`config.mk`:
```
export PLATFORM = ihp-sg13g2
export DESIGN_NAME = cordic_vec
export DESIGN_NICKNAME = d
export VERILOG_FILES = /design/src/rtl/cordic_vec.sv
export SDC_FILE = /design/constraint.sdc
export NUM_CORES = 2
export LEC_CHECK = 0
export ABC_AREA = 1
export BUFFER_PORTS_ARGS = -buffer_cell sg13g2_buf_2
export CORE_MARGIN = 20
export CORE_UTILIZATION = 45
export CTS_BUF_LIST = sg13g2_buf_4
export DETAILED_ROUTE_END_ITERATION = 6
export PLACE_DENSITY = 0.59
export SYNTH_ARGS = -nofsm -noshare
export SYNTH_HDL_FRONTEND = slang
export SYNTH_SLANG_ARGS = --single-unit
```
`constraint.sdc`:
```
create_clock -name clk_i -period 7.65 [get_ports clk_i]
set_clock_uncertainty 0.05 [all_clocks]
set_input_delay 0.765 -clock clk_i [delete_from_list [all_inputs] [get_ports clk_i]]
set_output_delay 0.765 -clock clk_i [all_outputs]
set_load 0.05 [all_outputs]
```
`src/rtl/cordic_vec.sv`:
```
// Pipelined CORDIC vectoring unit: (sin, cos) -> phase (turns * 2^32) and magnitude.
// One pre-rotation stage, ITER micro-rotation stages and one output stage.
module cordic_vec #(
  parameter int unsigned ITER = 16
) (
  input  logic        clk_i,
  input  logic        rst_i,
  input  logic        valid_i,
  input  logic [15:0] sin_i,
  input  logic [15:0] cos_i,
  output logic [31:0] phase_o,
  output logic [15:0] mag_o,
  output logic        valid_o
);

  localparam int N = int'(ITER);
  localparam logic [15:0] INV_GAIN = 16'd19898;

  function automatic logic [31:0] atan_lut(input int i);
    case (i)
      0:       atan_lut = 32'h2000_0000;
      1:       atan_lut = 32'h12E4_051E;
      2:       atan_lut = 32'h09FB_385B;
      3:       atan_lut = 32'h0511_11D4;
      4:       atan_lut = 32'h028B_0D43;
      5:       atan_lut = 32'h0145_D7E1;
      6:       atan_lut = 32'h00A2_F61E;
      7:       atan_lut = 32'h0051_7C55;
      8:       atan_lut = 32'h0028_BE53;
      9:       atan_lut = 32'h0014_5F2F;
      10:      atan_lut = 32'h000A_2F98;
      11:      atan_lut = 32'h0005_17CC;
      12:      atan_lut = 32'h0002_8BE6;
      13:      atan_lut = 32'h0001_45F3;
      14:      atan_lut = 32'h0000_A2FA;
      15:      atan_lut = 32'h0000_517D;
      default: atan_lut = 32'h0000_0000;
    endcase
  endfunction

  // Index 0 holds the pre-rotated sample, index i+1 the result of micro-rotation i.
  logic signed [17:0] x_q [N+1];
  logic signed [17:0] y_q [N+1];
  logic [31:0]        z_q [N+1];
  logic [N:0]         zero_q;
  logic [N:0]         vld_q;

  logic signed [17:0] sin_x, cos_x, x_p, y_p;
  logic [31:0]        z_p;
  logic               zero_p;
  logic [31:0]        mag_prod;

  always_comb begin
    sin_x  = {{2{sin_i[15]}}, sin_i};
    cos_x  = {{2{cos_i[15]}}, cos_i};
    zero_p = (sin_i == 16'd0) && (cos_i == 16'd0);
    // Fold the left half-plane onto the right so the residual angle is within +/-90 degrees.
    if (cos_i[15]) begin
      x_p = -cos_x;
      y_p = -sin_x;
      z_p = 32'h8000_0000;
    end else begin
      x_p = cos_x;
      y_p = sin_x;
      z_p = 32'h0000_0000;
    end
  end

  // X is non-negative after pre-rotation and only grows, so 17 bits carry its magnitude.
  assign mag_prod = {15'd0, x_q[N][16:0]} * {16'd0, INV_GAIN};

  always_ff @(posedge clk_i or negedge rst_i) begin
    if (!rst_i) begin
      for (int i = 0; i <= N; i++) begin
        x_q[i] <= '0;
        y_q[i] <= '0;
        z_q[i] <= '0;
      end
      zero_q  <= '0;
      vld_q   <= '0;
      phase_o <= '0;
      mag_o   <= '0;
      valid_o <= 1'b0;
    end else begin
      x_q[0]    <= x_p;
      y_q[0]    <= y_p;
      z_q[0]    <= z_p;
      zero_q[0] <= zero_p;
      vld_q[0]  <= valid_i;
      for (int i = 0; i < N; i++) begin
        if (!y_q[i][17]) begin
          x_q[i+1] <= x_q[i] + (y_q[i] >>> i);
          y_q[i+1] <= y_q[i] - (x_q[i] >>> i);
          z_q[i+1] <= z_q[i] + atan_lut(i);
        end else begin
          x_q[i+1] <= x_q[i] - (y_q[i] >>> i);
          y_q[i+1] <= y_q[i] + (x_q[i] >>> i);
          z_q[i+1] <= z_q[i] - atan_lut(i);
        end
        zero_q[i+1] <= zero_q[i];
        vld_q[i+1]  <= vld_q[i];
      end
      valid_o <= vld_q[N];
      // Outputs only move for valid samples so they hold across gaps.
      if (vld_q[N]) begin
        phase_o <= zero_q[N] ? 32'd0 : z_q[N];
        mag_o   <= zero_q[N] ? 16'd0 : 16'(mag_prod >> 15);
      end
    end
  end

endmodule

```
==> results.md <==
Timing:
- The clock period minus worst slack is 3.61 ns.
- Setup repair after global routing left no endpoint under its margin.
- The count of final setup violators is 0.
- The highest achievable clock rate is 277 MHz.
- The max-slew headroom at the worst pin is 72.9%.
- Dividing the final minimum period by the clock period gives 47.1%.
- The slew of the pin with the lowest slew margin is 0.679 ns.
- The final number of hold-violating endpoints is 0.
- Summed over all failing endpoints, the final setup total negative slack is 0 ns.
- The final count of pins violating max slew is 0.
- The number of max-fanout violations in the final report is 1.

Job:
- The max-cap violation count is 0.

Placed design:
- During placement, the flow inserted port buffers numbering 83.
- The weighted congestion at the end of routability-driven global placement is 0.481.
- Once detailed placement completed, the half-perimeter wirelength came to 153,000 um.

Yosys:
- The main combinational cell family by area after synthesis is XOR/XNOR gates.
- The number of distinct library cells after synthesis is 39.
- For this run, the number of Yosys warnings is 1.
- For this run, the register share of the synthesized area comes to 41.0%.
- After synthesis the cells add up to 131,000 um^2.
- The commonest register cell after synthesis is sg13g2_dfrbpq_1.
- Counting every net in the synthesized netlist gives 9,137.
- Of the post-synthesis cell area, the part taken by muxes is 0%.
- The synthesized instance count is 9,102.
- The post-synthesis xor/xnor area fraction is 21.8%.
- Synthesis inferred 1,095 register bits.
- The synthesized netlist devotes 8.61% of its cell area to compound gates.
- After Yosys synthesis, and, or, nand and nor cells account for 20.9% of the synthesized area.
- The average footprint of a synthesized cell is 14.4 um^2.

Global route:
- The number of global-route vias before repair is 53,500.
- The total track usage is 7.22%.
- The total overflow left after global routing is 0.
- The first global-routing pass estimated 312,000 um of wire.
- The initial antenna violation count is 2.
- The maximum number of pins on one net before global-route repair is 17.

Floorplan:
- The row count is 142.
- The floorplan step set the die width to 579 um.
- The floorplan step defined a die boundary enclosing 336,000 um^2.
- The design received a total of 0 well taps at floorplan.
- Once the floorplan was initialized, standard cells occupied 45.3% of the core.
- The die outline height is 579 um.
- The floorplan core area is 289,000 um^2.
- For this design the top-level I/O count stands at 84.

Cells and area:
- In the layout the commonest cells are sg13g2_nand2_1, sg13g2_xnor2_1, sg13g2_dfrbpq_1.
- Fill cells in the final layout number 17,400.
- The growth of design area from synthesis to finish is 2.67%.
- The most common library cell in the layout ignoring fill and taps is sg13g2_nand2_1.
- The fraction of layout cells with a size suffix above 1 is 6.64%.
- The post-layout net count is 9,388.

Worst setup path:
- For this design, the slowest cell found on the critical path is sg13g2_buf_1.
- The launching element type of the critical path is a flip-flop.
- Data on the critical path arrives at its endpoint at 4.08 ns.
- For the worst setup path, the data required time is 8.12 ns.
- Along the worst path, the maximum fanout reaches 6.
- The signal on the critical path passes through buf_1 > nand2_1 > nand2_2 > xnor2_1 > nor2b_1 > xnor2_1 > xor2_1 > xnor2_1 > xor2_1 > xor2_1 > xnor2_1 > nor2_1 > inv_1 > nand2_1 > o21ai_1 > o21ai_1 > nand2_1 > nand2_1 > nand3_1 > nand3_1 > nand2_1 > nand3_1 > o21ai_1.
- The launch point of the worst reg-to-reg path is x_q[4].
- The worst setup path is of the reg2reg kind.
- STA classifies the critical path endpoint as a flip-flop.
- The critical path's most frequent cell is sg13g2_nand2_1.
- On the worst path, the slowest cell contributes a delay of 0.27 ns.
- In this run the worst setup path begins at x_q[4].

Detailed routing:
- The number of vias per cell is 5.67.
- The number of detailed-route iterations in the first pass is 5.
- The residual antenna-violating net count after detailed routing is 0.
- After detailed routing, the average wire length per cell comes to 19.9 um.
- After detailed routing, the number of remaining DRC violations is 0.
- Summed over all layers, the routed wires come to 189,000 um.
- The violation count after the first detailed-routing iteration is 2,168.
- The detailed-route via count is 53,800.

Clock tree:
- TritonCTS built the clock tree.
- The H-tree depth reported by CTS is 5.
- Buffers added to address setup during post-CTS repair amount to 0.
- No sink is reached through more buffers than the 4 on the longest clock path.
- After clock tree synthesis, the clock-pin slew on the worst setup and hold paths is 0.05 ns.
- The clock reaches the later pin of the worst-skew pair after 0.69 ns.
- The TritonCTS sink count is 1,095.
- Buffers inserted during clock tree synthesis total 246.
- The tree is rooted in a sg13g2_buf_4.

Run status:
- The final reports fail on fanout limit.
- The flow ran to the end, but the final reports show violations.

Min path:
- The path class of the tightest hold or removal check is reg2reg.
- The startpoint of the tightest hold check path is zero_q[13].
-- layer usage --
layer / global-route usage [%] / wire (um) / vias up / share of wire [%]
Metal1: - / - / 29700 / -
Metal2: 18.7 / 109000 / 23300 / 58
Metal3: 10.7 / 74000 / 830 / 39
Metal4: 0.246 / 6070 / 14 / 3.2
Metal5: 0 / 57 / - / 0.030
-- kinds of logic (layout without fill, tap and decap cells) --
kind of cell / count (synthesis) / after routing
and+or+nand+nor: 3400 / 3400
xor gates and xnor gates: 1966 / 1966
buffers and inverters: 1428 / 1820
AOI/OAI and AO/OA: 1211 / 1211
DFF: 1095 / 1095
other: 2 / 3
-- flip-flops by register name, summed over array words and instances (netlist names) --
name / count
phase_o: 32
mag_o: 16
zero_q: 17
x_q: 302
valid_o: 1
z_q: 439
vld_q: 17
y_q: 271
-- cell usage after synthesis, types with 4 or more instances --
| cell type | number | area (um^2) |
|---|---|---|
| sg13g2_inv_2 | 46 | 334 |
| sg13g2_buf_2 | 59 | 535 |
| sg13g2_inv_1 | 892 | 4860 |
| sg13g2_a22oi_1 | 41 | 445 |
| sg13g2_xnor2_1 | 1362 | 19800 |
| sg13g2_nand4_1 | 33 | 359 |
| sg13g2_a21oi_2 | 10 | 145 |
| sg13g2_nor2_1 | 859 | 6230 |
| sg13g2_nor4_1 | 12 | 131 |
| sg13g2_nand2b_1 | 227 | 2060 |
| sg13g2_buf_8 | 51 | 1200 |
| sg13g2_xor2_1 | 604 | 8770 |
| sg13g2_buf_1 | 330 | 2400 |
| sg13g2_nor2_2 | 36 | 392 |
| sg13g2_nand3b_1 | 40 | 508 |
| sg13g2_buf_16 | 5 | 227 |
| sg13g2_nor3_1 | 60 | 544 |
| sg13g2_a221oi_1 | 7 | 102 |
| sg13g2_inv_8 | 4 | 72.6 |
| sg13g2_dfrbpq_1 | 1095 | 53600 |
| sg13g2_a21oi_1 | 336 | 3050 |
| sg13g2_buf_4 | 27 | 392 |
| sg13g2_nand2_1 | 1379 | 10000 |
| sg13g2_a21o_1 | 35 | 445 |
| sg13g2_o21ai_1 | 782 | 7090 |
| sg13g2_nand2_2 | 105 | 1140 |
| sg13g2_and2_1 | 70 | 635 |
| sg13g2_nor2b_1 | 197 | 1790 |
| sg13g2_nand2b_2 | 6 | 87.1 |
| sg13g2_or2_1 | 41 | 372 |
| sg13g2_nand3_1 | 326 | 2960 |
| sg13g2_inv_4 | 14 | 152 |
-- cell type report --
type	count	area (um^2)	area share, %
Inverter	956	5410	4.03
Multi-Input combinational cell	6577	67100	49.9
Clock buffer	251	3640	2.71
Antenna cell	1	5.44	0.00405
Tie cell	2	14.5	0.0108
Clock inverter	138	945	0.703
Timing Repair Buffer	475	3650	2.72
Sequential cell	1095	53600	39.9
-- path summary, 6_finish.rpt --
kind                            slack [ns]          to  cells past startpoint
worst min-delay path                  0.12  zero_q[14]                      0
worst max-delay path                  4.04    mag_o[5]                     23
max in group asynchronous             5.26     y_q[40]                     11
worst min register to register        0.12  zero_q[14]                      0
worst max register to register        4.04    mag_o[5]                     23
min in group asynchronous             0.31    z_q[340]                      1
-- metrics by stage --
step / util [%] / instances / setup slack, ns / hold slack [ns] / cell area [um^2]
detailed placement: 44.9 / 9099 / 4.16 / 0.134 / 130000
global placement: 44.9 / 9099 / 4.10 / 0.134 / 130000
finish: 46.5 / 9495 / 4.04 / 0.119 / 134000
floorplan: - / 9102 / 4.91 / 0.134 / 131000
CTS: 46.4 / 9488 / 4.12 / 0.0153 / 134000
global route: 46.5 / 9494 / 3.81 / 0.00260 / 134000
-- critical path, delay by kind of cell (launching register included) --
kind | cells | cell delay (ns)
and+or+nand+nor | 11 | 1.19
xor gates and xnor gates | 7 | 1.15
AOI/OAI and AO/OA | 3 | 0.49
buffers and inverters | 2 | 0.33
DFF | 1 | 0.24
-- timing repair --
action | 4_1_cts | 5_1_grt
hold buffers | 0 | 6
endpoints found under the hold margin | 0 | 6
resized for setup | 0 | 0
Power is left out: the tool's default activity adds up to more than one toggle a clock period on the data nets, which glitch-free logic cannot reach.
